<file path="src/rtl/tdm_mux4.sv">
// tdm_mux4: four valid/ready lanes arbitrated round-robin onto one registered output stream tagged with its source lane.
// Optional macro TDM_MUX_PARITY_EN adds out_parity, the XOR of out_data registered alongside it.
module tdm_mux4 #(
  parameter int WIDTH = 8
) (
  input  logic               clk,
  input  logic               rst_n,
  input  logic [3:0]         in_valid,
  input  logic [4*WIDTH-1:0] in_data,
  output logic [3:0]         in_ready,
  output logic               out_valid,
  output logic [1:0]         out_sel,
  output logic [WIDTH-1:0]   out_data,
`ifdef TDM_MUX_PARITY_EN
  output logic               out_parity,
`endif
  input  logic               out_ready
);

  typedef enum logic {
    EMPTY = 1'b0,
    FULL  = 1'b1
  } state_t;

  state_t     state;
  state_t     state_next;
  logic [1:0] rr_ptr;
  logic       grant_any;
  logic [1:0] grant_idx;
  logic       can_load;
  logic       load;

  // Walk from the highest offset down so the lane nearest rr_ptr wins.
  always_comb begin
    grant_any = 1'b0;
    grant_idx = rr_ptr;
    for (int k = 3; k >= 0; k--) begin
      if (in_valid[rr_ptr + 2'(k)]) begin
        grant_any = 1'b1;
        grant_idx = rr_ptr + 2'(k);
      end
    end
  end

  assign can_load = (state == EMPTY) || out_ready;
  // rst_n gating keeps in_ready low while reset is held, even with lanes pending.
  assign load     = can_load && grant_any && rst_n;

  always_comb begin
    in_ready   = 4'b0000;
    state_next = state;
    if (load) begin
      in_ready[grant_idx] = 1'b1;
      state_next          = FULL;
    end else if ((state == FULL) && out_ready) begin
      state_next = EMPTY;
    end
  end

  always_ff @(posedge clk or negedge rst_n) begin
    if (!rst_n) begin
      state <= EMPTY;
    end else begin
      state <= state_next;
    end
  end

  always_ff @(posedge clk or negedge rst_n) begin
    if (!rst_n) begin
      out_sel  <= 2'd0;
      out_data <= '0;
      rr_ptr   <= 2'd0;
`ifdef TDM_MUX_PARITY_EN
      out_parity <= 1'b0;
`endif
    end else if (load) begin
      out_sel  <= grant_idx;
      out_data <= in_data[grant_idx*WIDTH +: WIDTH];
      rr_ptr   <= grant_idx + 2'd1;
`ifdef TDM_MUX_PARITY_EN
      out_parity <= ^in_data[grant_idx*WIDTH +: WIDTH];
`endif
    end
  end

  assign out_valid = (state == FULL);

endmodule
</file>
<file path="config.mk">
export PLATFORM = asap7
export DESIGN_NAME = tdm_mux4
export DESIGN_NICKNAME = d
export VERILOG_FILES = /design/src/rtl/tdm_mux4.sv
export SDC_FILE = /design/constraint.sdc
export NUM_CORES = 1
export LEC_CHECK = 0
export BUFFER_PORTS_ARGS = -buffer_cell BUFx4_ASAP7_75t_R
export CAP_MARGIN = 20
export CORE_UTILIZATION = 45
export CORNER = BC
export CTS_CLUSTER_SIZE = 30
export DETAILED_ROUTE_END_ITERATION = 10
export MAX_ROUTING_LAYER = M5
export PLACE_DENSITY = 0.89
export SLEW_MARGIN = 20
export SYNTH_ARGS = -nofsm -noshare
export SYNTH_HDL_FRONTEND = slang
export SYNTH_SLANG_ARGS = --single-unit
</file>
<file path="constraint.sdc">
# times in ps, capacitances in fF
create_clock -name clk -period 200 [get_ports clk]
set_clock_uncertainty 10 [all_clocks]
set_input_delay 10 -clock clk [delete_from_list [all_inputs] [get_ports clk]]
set_output_delay 10 -clock clk [all_outputs]
set_load 2 [all_outputs]
</file>
<file path="asap7_excerpts/config.mk">
# Some lines of asap7/config.mk
# The design's config.mk overrides what is set with ?=.
export DONT_USE_CELLS          = *x1p*_ASAP7* *xp*_ASAP7*
export DONT_USE_CELLS          += SDF* ICG*
export PLACE_DENSITY ?= 0.60
export MIN_ROUTING_LAYER       ?= M2
export MIN_CLK_ROUTING_LAYER   ?= M4
export MAX_ROUTING_LAYER       ?= M7
</file>
<file path="asap7_excerpts/tech.lef">
# Some lines of asap7/lef/asap7_tech_1x_201209.lef
LAYER M2
  TYPE ROUTING ;
  DIRECTION HORIZONTAL ;
  WIDTH 0.018 ;
  PITCH 0.045 0.036 ;
END M2
LAYER M3
  TYPE ROUTING ;
  DIRECTION VERTICAL ;
  PITCH 0.036 ;
  WIDTH 0.018 ;
END M3
LAYER M4
  TYPE ROUTING ;
  DIRECTION HORIZONTAL ;
  PITCH 0.048 ;
  WIDTH 0.024 ;
END M4
LAYER M5
  TYPE ROUTING ;
  DIRECTION VERTICAL ;
  PITCH 0.048 ;
  WIDTH 0.024 ;
END M5
LAYER M6
  TYPE ROUTING ;
  DIRECTION HORIZONTAL ;
  PITCH 0.064 ;
  WIDTH 0.032 ;
END M6
LAYER M7
  TYPE ROUTING ;
  DIRECTION VERTICAL ;
  PITCH 0.064 ;
  WIDTH 0.032 ;
  TYPE ROUTING ;
  DIRECTION VERTICAL ;
END M7
# Some lines of asap7/lef/asap7sc7p5t_28_R_1x_220121a.lef
SITE asap7sc7p5t
  CLASS CORE ;
  SIZE 0.054 BY 0.270 ;
END asap7sc7p5t
</file>
<file path="asap7_excerpts/setRC.tcl">
# Some lines of asap7/setRC.tcl
# Resistance in kohm and capacitance in fF, per um of wire. Final timing uses extracted values instead.
set_layer_rc -layer M2 -resistance 4.62311E-02 -capacitance 1.84542E-01
set_layer_rc -layer M3 -resistance 3.63251E-02 -capacitance 1.53955E-01
set_layer_rc -layer M4 -resistance 2.03083E-02 -capacitance 1.89434E-01
set_layer_rc -layer M5 -resistance 1.93005E-02 -capacitance 1.71593E-01
set_layer_rc -layer M6 -resistance 1.18619E-02 -capacitance 1.76146E-01
set_layer_rc -layer M7 -resistance 1.25311E-02 -capacitance 1.47030E-01
set_wire_rc -signal -resistance 3.23151E-02 -capacitance 1.73323E-01
set_wire_rc -clock -resistance 5.13971E-02 -capacitance 1.44549E-01
</file>
<file path="asap7_excerpts/cells.lib">
/* Parts of the Liberty data used for synthesis and timing (excerpt, values as in the source). It
   holds, for a selection of cell families, the type with the most total area after synthesis of the
   first run. Some cells of the worst setup path after layout of the first run are included. Delay
   tables are given for some arcs of that path, cut to the rows and columns near its slews and
   loads. Units and nominal conditions, the same in each file, are given once. Other cells,
   attributes and tables are omitted. */
/* asap7/lib/NLDM/asap7sc7p5t_AO_RVT_FF_nldm_211120.lib.gz */
library (asap7sc7p5t_AO_RVT_FF_nldm_211120) {
  delay_model : table_lookup;
  capacitive_load_unit (1,ff);
  leakage_power_unit : "1pW";
  time_unit : "1ps";
  voltage_unit : "1V";
  nom_temperature : 0;
  nom_voltage : 0.77;
  operating_conditions (PVT_0P77V_0C) {
    process : 1;
    temperature : 0;
    voltage : 0.77;
  }
  cell (AO211x2_ASAP7_75t_R) {
    area : 0.23328;
    leakage_power () {
      value : 124.736;
    }
    pin (Y) {
      direction : output;
      function : "(A1 * A2) + (B) + (C)";
    }
    pin (A1) {
      direction : input;
      capacitance : 0.99904;
      rise_capacitance : 0.983469;
      fall_capacitance : 0.99904;
    }
    pin (A2) {
      direction : input;
      capacitance : 0.946684;
      rise_capacitance : 0.937693;
      fall_capacitance : 0.946684;
    }
    pin (B) {
      direction : input;
      capacitance : 0.903784;
      rise_capacitance : 0.888468;
      fall_capacitance : 0.903784;
    }
    pin (C) {
      direction : input;
      capacitance : 0.944065;
      rise_capacitance : 0.944065;
      fall_capacitance : 0.942056;
    }
  }
}
/* asap7/lib/NLDM/asap7sc7p5t_INVBUF_RVT_FF_nldm_220122.lib.gz */
library (asap7sc7p5t_INVBUF_RVT_FF_nldm_211120) {
  lu_table_template (delay_template_7x7_x1) {
    variable_1 : input_net_transition;
    variable_2 : total_output_net_capacitance;
  }
  cell (BUFx4f_ASAP7_75t_R) {
    area : 0.11664;
    pin (Y) {
      direction : output;
      function : "A";
      timing () {
        related_pin : "A";
        timing_sense : positive_unate;
        timing_type : combinational;
        cell_rise (delay_template_7x7_x1) {
          index_1 ("10, 20");
          index_2 ("2.88, 5.76");
          values ( \
            "13.8758, 16.171", \
            "16.5135, 18.815" \
          );
        }
      }
    }
    pin (A) {
      direction : input;
      capacitance : 1.08995;
      rise_capacitance : 1.08995;
      fall_capacitance : 1.08939;
    }
  }
  cell (INVx1_ASAP7_75t_R) {
    area : 0.04374;
    pin (Y) {
      direction : output;
      function : "!A";
      timing () {
        related_pin : "A";
        timing_sense : negative_unate;
        timing_type : combinational;
        cell_rise (delay_template_7x7_x1) {
          index_1 ("5, 10, 20");
          index_2 ("0.72, 1.44");
          values ( \
            "5.14806, 7.10554", \
            "6.61307, 8.77241", \
            "8.68634, 11.5546" \
          );
        }
      }
    }
    pin (A) {
      direction : input;
      capacitance : 0.683716;
      rise_capacitance : 0.683678;
      fall_capacitance : 0.683716;
    }
  }
}
/* asap7/lib/NLDM/asap7sc7p5t_OA_RVT_FF_nldm_211120.lib.gz */
library (asap7sc7p5t_OA_RVT_FF_nldm_211120) {
  lu_table_template (delay_template_7x7_x1) {
    variable_1 : input_net_transition;
    variable_2 : total_output_net_capacitance;
  }
  cell (OA211x2_ASAP7_75t_R) {
    area : 0.11664;
    leakage_power () {
      value : 109.87;
    }
    pin (Y) {
      direction : output;
      function : "(A1 * B * C) + (A2 * B * C)";
    }
    pin (A1) {
      direction : input;
      capacitance : 0.541166;
      rise_capacitance : 0.536639;
      fall_capacitance : 0.541166;
    }
    pin (A2) {
      direction : input;
      capacitance : 0.570419;
      rise_capacitance : 0.570067;
      fall_capacitance : 0.570419;
    }
    pin (B) {
      direction : input;
      capacitance : 0.437017;
      rise_capacitance : 0.437017;
      fall_capacitance : 0.430291;
    }
    pin (C) {
      direction : input;
      capacitance : 0.447261;
      rise_capacitance : 0.447261;
      fall_capacitance : 0.439142;
    }
  }
  cell (OA21x2_ASAP7_75t_R) {
    area : 0.10206;
    pin (Y) {
      direction : output;
      function : "(A1 * B) + (A2 * B)";
      timing () {
        related_pin : "A2";
        timing_sense : positive_unate;
        timing_type : combinational;
        cell_fall (delay_template_7x7_x1) {
          index_1 ("5, 10");
          index_2 ("1.44, 2.88, 5.76");
          values ( \
            "16.8908, 19.3758, 23.4994", \
            "18.2879, 20.7219, 24.8418" \
          );
        }
      }
    }
    pin (A1) {
      direction : input;
      capacitance : 0.618357;
      rise_capacitance : 0.61012;
      fall_capacitance : 0.618357;
    }
    pin (A2) {
      direction : input;
      capacitance : 0.64849;
      rise_capacitance : 0.64849;
      fall_capacitance : 0.648421;
    }
    pin (B) {
      direction : input;
      capacitance : 0.636321;
      rise_capacitance : 0.636321;
      fall_capacitance : 0.629252;
    }
  }
}
/* asap7/lib/NLDM/asap7sc7p5t_SIMPLE_RVT_FF_nldm_211120.lib.gz */
library (asap7sc7p5t_SIMPLE_RVT_FF_nldm_250407) {
  lu_table_template (delay_template_7x7) {
    variable_1 : input_net_transition;
    variable_2 : total_output_net_capacitance;
  }
  cell (OR3x1_ASAP7_75t_R) {
    area : 0.08748;
    pin (Y) {
      direction : output;
      function : "(A) + (B) + (C)";
      timing () {
        related_pin : "A";
        timing_sense : positive_unate;
        timing_type : combinational;
        cell_fall (delay_template_7x7) {
          index_1 ("5, 10, 20, 40");
          index_2 ("0.72, 1.44");
          values ( \
            "17.9991, 20.5635", \
            "19.2306, 21.7854", \
            "22.079, 24.6317", \
            "26.5332, 29.1725" \
          );
        }
      }
    }
    pin (A) {
      direction : input;
      capacitance : 0.653695;
      rise_capacitance : 0.653695;
      fall_capacitance : 0.652467;
    }
    pin (B) {
      direction : input;
      capacitance : 0.613187;
      rise_capacitance : 0.60146;
      fall_capacitance : 0.613187;
    }
    pin (C) {
      direction : input;
      capacitance : 0.646268;
      rise_capacitance : 0.633163;
      fall_capacitance : 0.646268;
    }
  }
}
/* asap7/lib/NLDM/asap7sc7p5t_SEQ_RVT_FF_nldm_220123.lib */
library (asap7sc7p5t_SEQ_RVT_FF_nldm_220123) {
  cell (DFFASRHQNx1_ASAP7_75t_R) {
    area : 0.37908;
    leakage_power () {
      value : 190.671;
    }
    pin (QN) {
      direction : output;
      function : "IQN";
    }
    pin (CLK) {
      direction : input;
      capacitance : 0.503152;
      rise_capacitance : 0.503152;
      fall_capacitance : 0.502958;
    }
    pin (D) {
      direction : input;
      capacitance : 0.623429;
      rise_capacitance : 0.623429;
      fall_capacitance : 0.620511;
    }
    pin (RESETN) {
      direction : input;
      capacitance : 0.802909;
      rise_capacitance : 0.802909;
      fall_capacitance : 0.800303;
    }
    pin (SETN) {
      direction : input;
      capacitance : 1.16446;
      rise_capacitance : 1.16211;
      fall_capacitance : 1.16446;
    }
    ff (IQN,IQNN) {
      clear : "!SETN";
      clocked_on : "CLK";
      next_state : "!D";
      preset : "!RESETN";
    }
  }
}
</file>
# Cells and area after synthesis of the first run, for the excerpt's cell types
synth_cells_by_type:
  columns: ["cell_type", "n", "area_um2"]
  rows:
  - ["DFFASRHQNx1", 13, 4.928]
  - ["AO211x2", 14, 3.266]
  - ["OA211x2", 23, 2.683]
  - ["INVx1", 19, 0.831]
  - ["OA21x2", 5, 0.510]
  - ["OR3x1", 3, 0.262]
  - ["types not in the excerpt (18)", 47, 4.826]
  - ["all cells", 124, 17.306]

# Worst setup path after layout of the first run, arc by arc
# With extracted wires. A load is pins plus wire; the timer also models wire resistance, so a delay can differ from the table's value at that load.
layout_launch:
  path_type: "flip-flop to output port"
  launch_clock_arrival_ps: 31.4
layout_path_arcs:
  columns: ["cell_type", "arc", "edges", "input_wire_delay_ps", "input_slew_ps", "fanout", "output_load_fF", "cell_delay_ps", "t_out_ps"]
  rows:
  - ["DFFASRHQNx1", "CLK to QN", "rise to rise", 0.0, 19.3, 2, 1.51, 44.8, 76.2]
  - ["BUFx3", "A to Y", "rise to rise", 0.1, 18.8, 4, 4.66, 18.9, 95.1]
  - ["BUFx3", "A to Y", "rise to rise", 0.2, 13.0, 1, 1.13, 13.5, 108.9]
  - ["AOI221x1", "B2 to Y", "rise to fall", 0.1, 5.8, 2, 2.16, 16.2, 125.2]
  - ["BUFx3", "A to Y", "fall to fall", 0.2, 31.1, 2, 1.43, 19.4, 144.7]
  - ["OA21x2", "A2 to Y", "fall to fall", 0.1, 6.6, 3, 2.57, 19.2, 164.0]
  - ["OR3x1", "A to Y", "fall to fall", 0.2, 11.1, 1, 0.82, 19.9, 184.0]
  - ["INVx1", "A to Y", "fall to rise", 0.1, 9.2, 1, 1.38, 8.3, 192.4]
  - ["BUFx4f", "A to Y", "rise to rise", 0.1, 10.9, 1, 2.20, 13.5, 206.0]
layout_capture:
  arrival_time_ps: 206.2
  required_ps: 180.0
  slack_ps: -26.2

==> metrics.txt, run 1 <==
Required @ worst endpoint between 150 and 200 ps; dpl cell area between 20 and 30 µm²; clk slew on worst S/H paths a little under 20 ps; GRT Total Usage 0.1130; grt ovf 0; Worst Hold Class primary input to flop; Post-Route WL between 400 and 500 µm; hold_sp in_data[5]; Yosys warning count 1; num rows 22; die height between 8 and 9 µm; final count of hold timing violations 0; Worst Max-Slew Pin Slew about 45 ps; critical path type flop to output pin; synthesized flop and latch total 13; Iter 0 DRT Violations 24; Worst slew margin 0.8604; Initial Utilization 0.4733; period utilization 1.131; cell taking the most area after synthesis DFFASRHQNx1; Netlist Area Pre-Place between 15 and 20 µm²; drt first pass iters 3; RSZ-0062 raised after global routing yes; Post-synth top cells OA211x2, INVx1, AO211x2, AO21x1, DFFASRHQNx1; CTS Sinks 13; drt via density 6.198; status finished, violations left; Main synth FF type DFFASRHQNx1; nets between 200 and 300; first-pass GRT wire length about 750 µm; core footprint roughly 37 µm²; post-synthesis xor/xnor area fraction 0.009267; vias 1624; Inserted Clock Buffers 3; IO Port Bufs between 50 and 60; Clk Latency, worst-skew pair roughly 31 ps; pre-CTS setup slack -8.890 ps; Ports 54; sequential cell area fraction in the yosys report 0.2848; ANT cells 0; synth unique cells 24; dpl cells approximately 240; fmax between 4000 and 5000 MHz; post-layout util 0.7596; Post-DP HPWL 343.6 µm; total of max-cap violations 0; Final setup viols 13; fin crit period approximately 230 ps; Critical R2R Launch rr_ptr[0]$_DFFE_PN0P_; largest family of logic cells by synthesized area compound AO/OA/AOI/OAI gates; Design Area, Final about 28 µm²; CTS tree built; top-count cell post-synth OA211x2; crit path from rr_ptr[0]$_DFFE_PN0P_; VDD IR max roughly 0.0083 V; syn_area_per_cell ~0.14 µm²; crit path max fanout 4; adder-cell share of the synthesized area 0; WL per Instance 1.840 µm; Compound-Gate Fraction of Synth Area 0.5122; die area roughly 67 µm²; total power draw ~900 µW; Die X around 8 µm; crit start category flop; Leak roughly 16 nW; largest net degree at the start of global routing 16; arrival time of the worst setup path around 210 ps; main area contributors after synthesis DFFASRHQNx1, AO211x2, OA211x2; P per Cell Area roughly 32000 nW/µm²; Max Slew Vio Count 0; setup TNS -268.3 ps; Synth top area share 0.2848; fin worst setup slack -26.22 ps; Hold Slack between 7 and 8 ps; crit path capture type output pin; depth of the CTS H-tree 1; Cells after Synth 124; Root Buffer Master BUFx2; asr flop ratio synth 1.000; GP Congestion between 0.5 and 0.6; non-filler instance count after layout around 260; violated checks setup timing; vias in the first global route ~1600; Remaining DRCs 0; post-route ant nets 0; post-synthesis simple-gate area fraction 0.08425; Area growth syn-to-layout 60.49%; layout cell share with drive strength beyond 1 0.6560; Clock Path Buffers 2
## flip-flops by register name, indices dropped and copies added (netlist names)
signal and count:
rr_ptr 2, out_data 8, out_sel 2, out_valid 1
## critical path, stage by stage (launching register included)
cell         delay (ps)
DFFASRHQNx1          45
BUFx3                19
BUFx3                14
AOI221x1             16
BUFx3                19
OA21x2               19
OR3x1                20
INVx1                 8
BUFx4f               14
## final cells by class
cell class | count | area [µm²]
well taps | 44 | 1.283
repair buffers | 89 | 9.244
multi-input cells | 80 | 10.63
clock buffers | 4 | 0.2916
inverters | 19 | 0.8311
flip-flops and latches | 13 | 4.928
fillers | 161 | 8.792
tie cells | 13 | 0.5686
## layout by cell type (no fill, tap or decap), types with 2 or more instances in the layout
| master | netlist | final |
|---|---|---|
| AND3x1 | 2 | 2 |
| NOR2x1 | 4 | 2 |
| INVx1 | 19 | 19 |
| BUFx4f | 0 | 4 |
| AO211x2 | 14 | 14 |
| BUFx4 | 0 | 49 |
| NOR2x2 | 0 | 2 |
| OA21x2 | 5 | 5 |
| BUFx2 | 8 | 9 |
| DFFASRHQNx1 | 13 | 13 |
| OA211x2 | 23 | 23 |
| OR3x1 | 3 | 3 |
| NAND2x1 | 2 | 2 |
| BUFx6f | 3 | 12 |
| AO21x1 | 14 | 13 |
| BUFx3 | 0 | 19 |
| TIEHIx1 | 1 | 13 |
| AOI21x1 | 2 | 2 |
## routing by layer
metal | routed length [µm] | vias to the layer above | track usage
M5 | 27 | 0 | 0.03995
M3 | 230 | 116 | 0.1663
M2 | 187 | 850 | 0.2050
M7 | 0 | - | -
M6 | 0 | 0 | -
M4 | 36 | 27 | 0.01290
M1 | - | 631 | -
## where the power goes
group          internal (mW)  switching [mW]  leakage [nW]
Combinational          0.376           0.266          13.8
Clock                 0.0266          0.0338         0.174
Sequential             0.162          0.0157          1.58
Total                  0.564           0.315          15.5
## path summary, 6_finish.rpt
check	to	slack, ps	depth (start not counted)
min in group asynchronous	out_sel[0]$_DFFE_PN0P_	11	4
worst max-delay path	in_ready[0]	-26	8
worst min register to register	out_sel[0]$_DFFE_PN0P_	40	2
max in group asynchronous	out_data[1]$_DFFE_PN0P_	156	4
worst max register to register	out_data[0]$_DFFE_PN0P_	-24	9
worst min-delay path	out_data[5]$_DFFE_PN0P_	8	3
## timing repair
item	in CTS	in global routing
endpoints found under the setup margin	14	13
pin swaps	11	14
setup buffers	12	6
hold buffers	4	1
cloned	1	1
hold endpoints to repair	14	1
gates resized for setup	16	13
## logic make-up after synthesis
group                     count (synthesis)
DFF                                      13
buffers and inverters                    30
other                                     1
and+or+nand+nor                          15
AOI/OAI and AO/OA                        64
xor gates and xnor gates                  1
Note: power is estimated with default switching activity, not from simulation.
==> run 2: changes to the inputs <==
--- a/config.mk
+++ b/config.mk
@@ -5,14 +5,15 @@
 export SDC_FILE = /design/constraint.sdc
 export NUM_CORES = 1
 export LEC_CHECK = 0
+export ABC_AREA = 1
 export BUFFER_PORTS_ARGS = -buffer_cell BUFx4_ASAP7_75t_R
 export CAP_MARGIN = 20
-export CORE_UTILIZATION = 45
+export CORE_UTILIZATION = 35
 export CORNER = BC
 export CTS_CLUSTER_SIZE = 30
 export DETAILED_ROUTE_END_ITERATION = 10
 export MAX_ROUTING_LAYER = M5
-export PLACE_DENSITY = 0.89
+export PLACE_DENSITY = 0.72
 export SLEW_MARGIN = 20
 export SYNTH_ARGS = -nofsm -noshare
 export SYNTH_HDL_FRONTEND = slang
==> metrics.txt, run 2 <==
status finished, violations left; violated checks hold timing, setup timing; Die X 9.936 µm; die area approximately 99 µm²; M4 Use GR 0.01489; non-filler instance count after layout 394; P_sw around 960 µW; GP Congestion approximately 0.60; Netlist Area Pre-Place around 22 µm²; Hold Slack -1.716 ps; Worst Max-Slew Pin Slew 46.17 ps; VDD IR max between 0.01 and 0.015 V; Synth top area share 0.2235; period utilization 1.376; Area growth syn-to-layout 69.44%; Iter 0 DRT Violations 38; Post-Route WL roughly 560 µm; main area contributors after synthesis DFFASRHQNx1, AOI21x1, NAND2x1; die height 9.936 µm; Worst Hold Class primary input to async pin; dpl cell area 31.93 µm²; setup TNS -1049 ps; RSZ-0062 raised after global routing yes; Design Area, Final 37.35 µm²; sequential cell area fraction in the yosys report 0.2235; largest net degree at the start of global routing 14; post-layout util 0.6051; GRT Total Usage 0.09072; total of max-cap violations 0; arrival time of the worst setup path roughly 260 ps; cell taking the most area after synthesis DFFASRHQNx1; crit path capture type output pin; leading cell type in the layout, fill and taps excluded BUFx4; Pint approximately 1.1 mW; critical path type flop to output pin; final count of hold timing violations 6; Ports 54; Remaining DRCs 0; pre-CTS setup slack -60.25 ps; dpl cells 348; Largest Register out_data; FILL cells 300; multi-input logic area 14.78 µm²; Clk Latency, worst-skew pair between 30 and 40 ps; crit path from rr_ptr[0]$_DFFE_PN0P_; CTS Sinks 13; grt ovf 0; Clock Path Buffers 2; crit start category flop; Cells after Synth approximately 200; Seq pwr share 0.099; Worst Reg-to-Reg Cells 14; Logic pwr share 0.870; top-count cell post-synth INVx1; ANT cells 0; fin worst setup slack -75.11 ps; Yosys warning count 1; total power draw 2.006 mW; most frequent cells in the layout BUFx4, INVx1, BUFx3; vias in the first global route 2023; Post-synth top cells INVx1, AOI21x1, NAND2x1; worst setup path endpoint in_ready[1]; CTS tree built; Largest regs out_data: 8 flops, out_sel: 2 flops, rr_ptr: 2 flops; depth of the CTS H-tree 1; vias approximately 2100; Main synth FF type DFFASRHQNx1; Reg area slightly below 5 µm²; crit path max fanout 5; nets 376; gr busiest metal M2; IO Port Bufs 53; Final setup viols 17; Post-DP HPWL between 400 and 500 µm; M3 GRT Util 0.1454; core footprint 61.73 µm²; Clock Power Share 0.031; Inserted Clock Buffers 3; Required @ worst endpoint about 180 ps; fmax roughly 3600 MHz; Worst slew margin 0.8557; drt via density approximately 5.3; layout cell share with drive strength beyond 1 0.5030; fin crit period approximately 280 ps; RR Endpoint out_data[2]$_DFFE_PN0P_; asr flop ratio synth 1.000; flop-to-flop setup slack -75 ps; WL per Instance around 1.4 µm; post-route ant nets 0; M2 usage 0.1466; synth unique cells 24; max reg flops 8; drt first pass iters 3; clk slew on worst S/H paths between 15 and 20 ps; P per Cell Area ~54000 nW/µm²; Critical R2R Launch rr_ptr[0]$_DFFE_PN0P_; first-pass GRT wire length about 890 µm; Leak 22.92 nW; switching power share of the total 0.4761; Initial Utilization 0.3571; synthesized flop and latch total 13; syn_area_per_cell between 0.1 and 0.15 µm²; num rows 29; Root Buffer Master BUFx2; Max Slew Vio Count 0
[run 2: cell types whose count changed after synthesis, sizes merged, moves of 3 or more]
cell / change
AO21: -11
AOI21: +28
AO211: -14
OR3: -3
OAI21: +14
NOR2: +26
INV: +28
NAND2: +30
AND3: +7
OA211: -23
[run 2: worst max-delay path, stage by stage (launching register included)]
cell and delay [ps]:
DFFASRHQNx1 50, BUFx6f 20, INVx6 8, NAND2x2 10
NAND2x2 10, BUFx3 15, NAND2x1 8, NAND2x1 8
NOR2x1 9, OAI21x1 16, NAND2x2 20, NOR2x2 10
NAND2x1 11, INVx1 9, BUFx4f 14
[run 2: cell type report]
cell class / count / share of cell area
clock buffer: 4 / 0.007806
timing repair buffer: 128 / 0.3450
tap: 58 / 0.04528
multi-input combinational: 131 / 0.3958
inverter: 47 / 0.05894
sequential: 13 / 0.1319
tie: 13 / 0.01522
[run 2: cell families after synthesis]
| logic type | count (synthesis) | share of synthesized area |
|---|---|---|
| simple gates | 78 | 0.3519 |
| buf+inv | 56 | 0.1442 |
| compound gates | 51 | 0.2639 |
| other cells | 1 | 0.001984 |
| flops | 13 | 0.2235 |
| xor+xnor | 2 | 0.01455 |
[run 2: routing by layer]
layer | wire, µm | vias to the layer above
M5 | 38 | 0
M6 | 0 | 0
M2 | 196 | 1075
M1 | - | 863
M4 | 40 | 41
M3 | 281 | 114
M7 | 0 | -
[run 2: timing repair]
action | 4_1_cts | 5_1_grt
pin swaps | 36 | 14
endpoints found under the hold margin | 22 | 0
gates resized for setup | 29 | 7
hold buffers | 21 | 0
cloned | 1 | 0
setup buffers | 16 | 8
endpoints found under the setup margin | 17 | 17
[run 2: how the worst min path moves through the flow]
| stage | from | to | slack (ps) |
|---|---|---|---|
| 2_1_floorplan | rst_n | out_data[0]$_DFFE_PN0P_ | -17 |
| 3_3_place_gp | rst_n | out_data[0]$_DFFE_PN0P_ | 9 |
| 3_5_place_dp | rst_n | out_data[0]$_DFFE_PN0P_ | 9 |
| 4_1_cts | in_data[12] | out_data[4]$_DFFE_PN0P_ | 0.1 |
| 5_1_grt | in_data[5] | out_data[5]$_DFFE_PN0P_ | 0.4 |
| 6_report | rst_n | out_data[0]$_DFFE_PN0P_ | -2 |
[run 2: power groups by stage]
stage | clock, mW | sequential [mW] | combinational (mW)
final | 0.0616 | 0.198 | 1.75
after global routing | 0.0640 | 0.200 | 1.81
after CTS | 0.0617 | 0.198 | 1.67
after detailed placement | 0 | 0.200 | 1.41
after global placement | 0 | 0.200 | 1.40
after floorplan | 0 | 0.192 | 1.04
==> run 3: changes to the inputs <==
--- a/config.mk
+++ b/config.mk
@@ -8,13 +8,14 @@
 export ABC_AREA = 1
 export BUFFER_PORTS_ARGS = -buffer_cell BUFx4_ASAP7_75t_R
 export CAP_MARGIN = 20
-export CORE_UTILIZATION = 35
+export CORE_UTILIZATION = 30
 export CORNER = BC
 export CTS_CLUSTER_SIZE = 30
 export DETAILED_ROUTE_END_ITERATION = 10
 export MAX_ROUTING_LAYER = M5
-export PLACE_DENSITY = 0.72
+export PLACE_DENSITY = 0.66
 export SLEW_MARGIN = 20
 export SYNTH_ARGS = -nofsm -noshare
 export SYNTH_HDL_FRONTEND = slang
 export SYNTH_SLANG_ARGS = --single-unit
+export TNS_END_PERCENT = 10
==> metrics.txt, run 3 (synthesized netlist as in run 2, its figures left out) <==
crit path max fanout 5; Largest regs out_data: 8 flops, out_sel: 2 flops, rr_ptr: 2 flops; CP max stage delay approximately 53 ps; IO Port Bufs 53; Max Slew Vio Count 0; GP Congestion 0.5544; num rows 31; layout cell share with drive strength beyond 1 0.4630; crit path from rr_ptr[0]$_DFFE_PN0P_; Critical R2R Launch rr_ptr[0]$_DFFE_PN0P_; Ports between 50 and 60; die height between 10 and 15 µm; max reg flops 8; P per Cell Area just over 50000 nW/µm²; Post-DP HPWL approximately 420 µm; Clk Latency, worst-skew pair roughly 32 ps; Root Buffer Master BUFx2; total of max-cap violations 0; WL per Instance 1.319 µm; drt first pass iters 3; clk slew on worst S/H paths 20 ps; Worst slew margin 0.8659; crit start category flop; violated checks setup timing; arrival time of the worst setup path between 200 and 300 ps; core footprint roughly 71 µm²; vias in the first global route between 1500 and 2000; hold_sp in_data[11]; die area 111.8 µm²; Remaining DRCs 0; CTS tree built; first-pass GRT wire length approximately 860 µm; critical path type flop to output pin; Iter 0 DRT Violations 23; Buf/Inv on CP 5; CP max stage cell DFFASRHQNx1; dpl cells about 350; grt ovf 0; fin worst setup slack -80.94 ps; most frequent cells in the layout BUFx4, INVx1, AOI21x1; GRT Total Usage 0.07722; Largest Register out_data; ANT cells 0; fin crit period around 280 ps; vias between 1500 and 2000; final count of hold timing violations 0; Worst Max-Slew Pin Slew 42.92 ps; Inserted Clock Buffers 3; depth of the CTS H-tree 1; Worst path top cell family by delay simple AND/OR/NAND/NOR gates; RSZ-0062 raised after global routing yes; leading cell type in the layout, fill and taps excluded BUFx4; VDD IR max ~0.013 V; status finished, violations left; fmax approximately 3600 MHz; Hold Slack 0.5775 ps; Required @ worst endpoint 180 ps; period utilization 1.405; Leak 20.86 nW; post-layout util 0.4961; Die X about 11 µm; drt via density approximately 5.0; Worst Hold Class primary input to flop; nets 364; Final setup viols 17; Initial Utilization 0.3087; Post-Route WL 509 µm; worst-path cell chain BUFx6f -> INVx6 -> NAND2x2 -> NAND2x2 -> NOR2x2 -> NOR2x1 -> NAND2x1 -> OAI21x1 -> INVx2 -> NOR2x2 -> BUFx6f -> AND3x1 -> BUFx4f; crit path capture type output pin; Area growth syn-to-layout 60.71%; Clock Path Buffers 2; CTS Sinks 13; FILL cells around 400; post-route ant nets 0; largest net degree at the start of global routing 15; non-filler instance count after layout 386
[run 3: changes by cell type in the layout (fill, tap and decap cells not counted), sizes merged]
cell | before | now
BUF | 132 | 120
[run 3: worst paths after layout]
check                                     endpoint  slack, ps  cells past startpoint
setup / recovery                       in_ready[3]        -81                     13
hold / removal             out_data[3]$_DFFE_PN0P_        0.6                      5
setup reg to reg           out_data[5]$_DFFE_PN0P_        -76                     15
hold reg to reg              out_valid$_DFFE_PN0P_         31                      1
max in group asynchronous  out_data[7]$_DFFE_PN0P_        158                      4
min in group asynchronous  out_data[6]$_DFFE_PN0P_         11                      4
[run 3: what timing repair did]
item                       CTS  global route
gates resized for setup     23             1
setup buffers                5             1
hold endpoints to repair    22             9
pin swaps                   16             8
hold buffers                19             4
setup endpoints to repair   17            17
[run 3: layout make-up]
cell class	instances	area [µm²]	area share
multi-input cells	131	14.26	0.4025
clock buffers	4	0.2916	0.008230
inverters	47	2.216	0.06255
flip-flops and latches	13	4.928	0.1391
well taps	62	1.808	0.05103
repair buffers	116	11.36	0.3206
tie cells	13	0.5686	0.01605
[run 3: where the power goes]
group | switching [mW] | leakage (nW) | internal [mW] | total [mW]
registers | 0.0249 | 1.55 | 0.173 | 0.198
logic | 0.823 | 19.1 | 0.724 | 1.55
clock network | 0.0347 | 0.174 | 0.0266 | 0.0613
total | 0.883 | 20.9 | 0.923 | 1.81
[run 3: through the flow]
step	power, mW	cell area, µm²	TNS (ps)	setup slack, ps
after floorplan	1.231	22.60	-696.8	-47.71
after global placement	1.611	32.05	-748.9	-54.03
after detailed placement	1.620	32.05	-802.5	-56.11
after CTS	1.797	34.98	-1018	-77.27
after global routing	1.884	35.43	-1203	-91.95
final	1.806	35.43	-1036	-80.94
[run 3: tightest hold or removal path: cells and delay by family]
kind | cells | cell delay [ps]
buf+inv | 2 | 22
compound gates | 2 | 15
simple gates | 1 | 7
[run 3: layer usage]
layer	wire, µm	share of wire	track usage
M2	203	0.40	0.1361
M3	233	0.46	0.1141
M4	35	0.069	0.01351
M5	36	0.071	0.02546
M6	0	0	-
M7	0	0	-
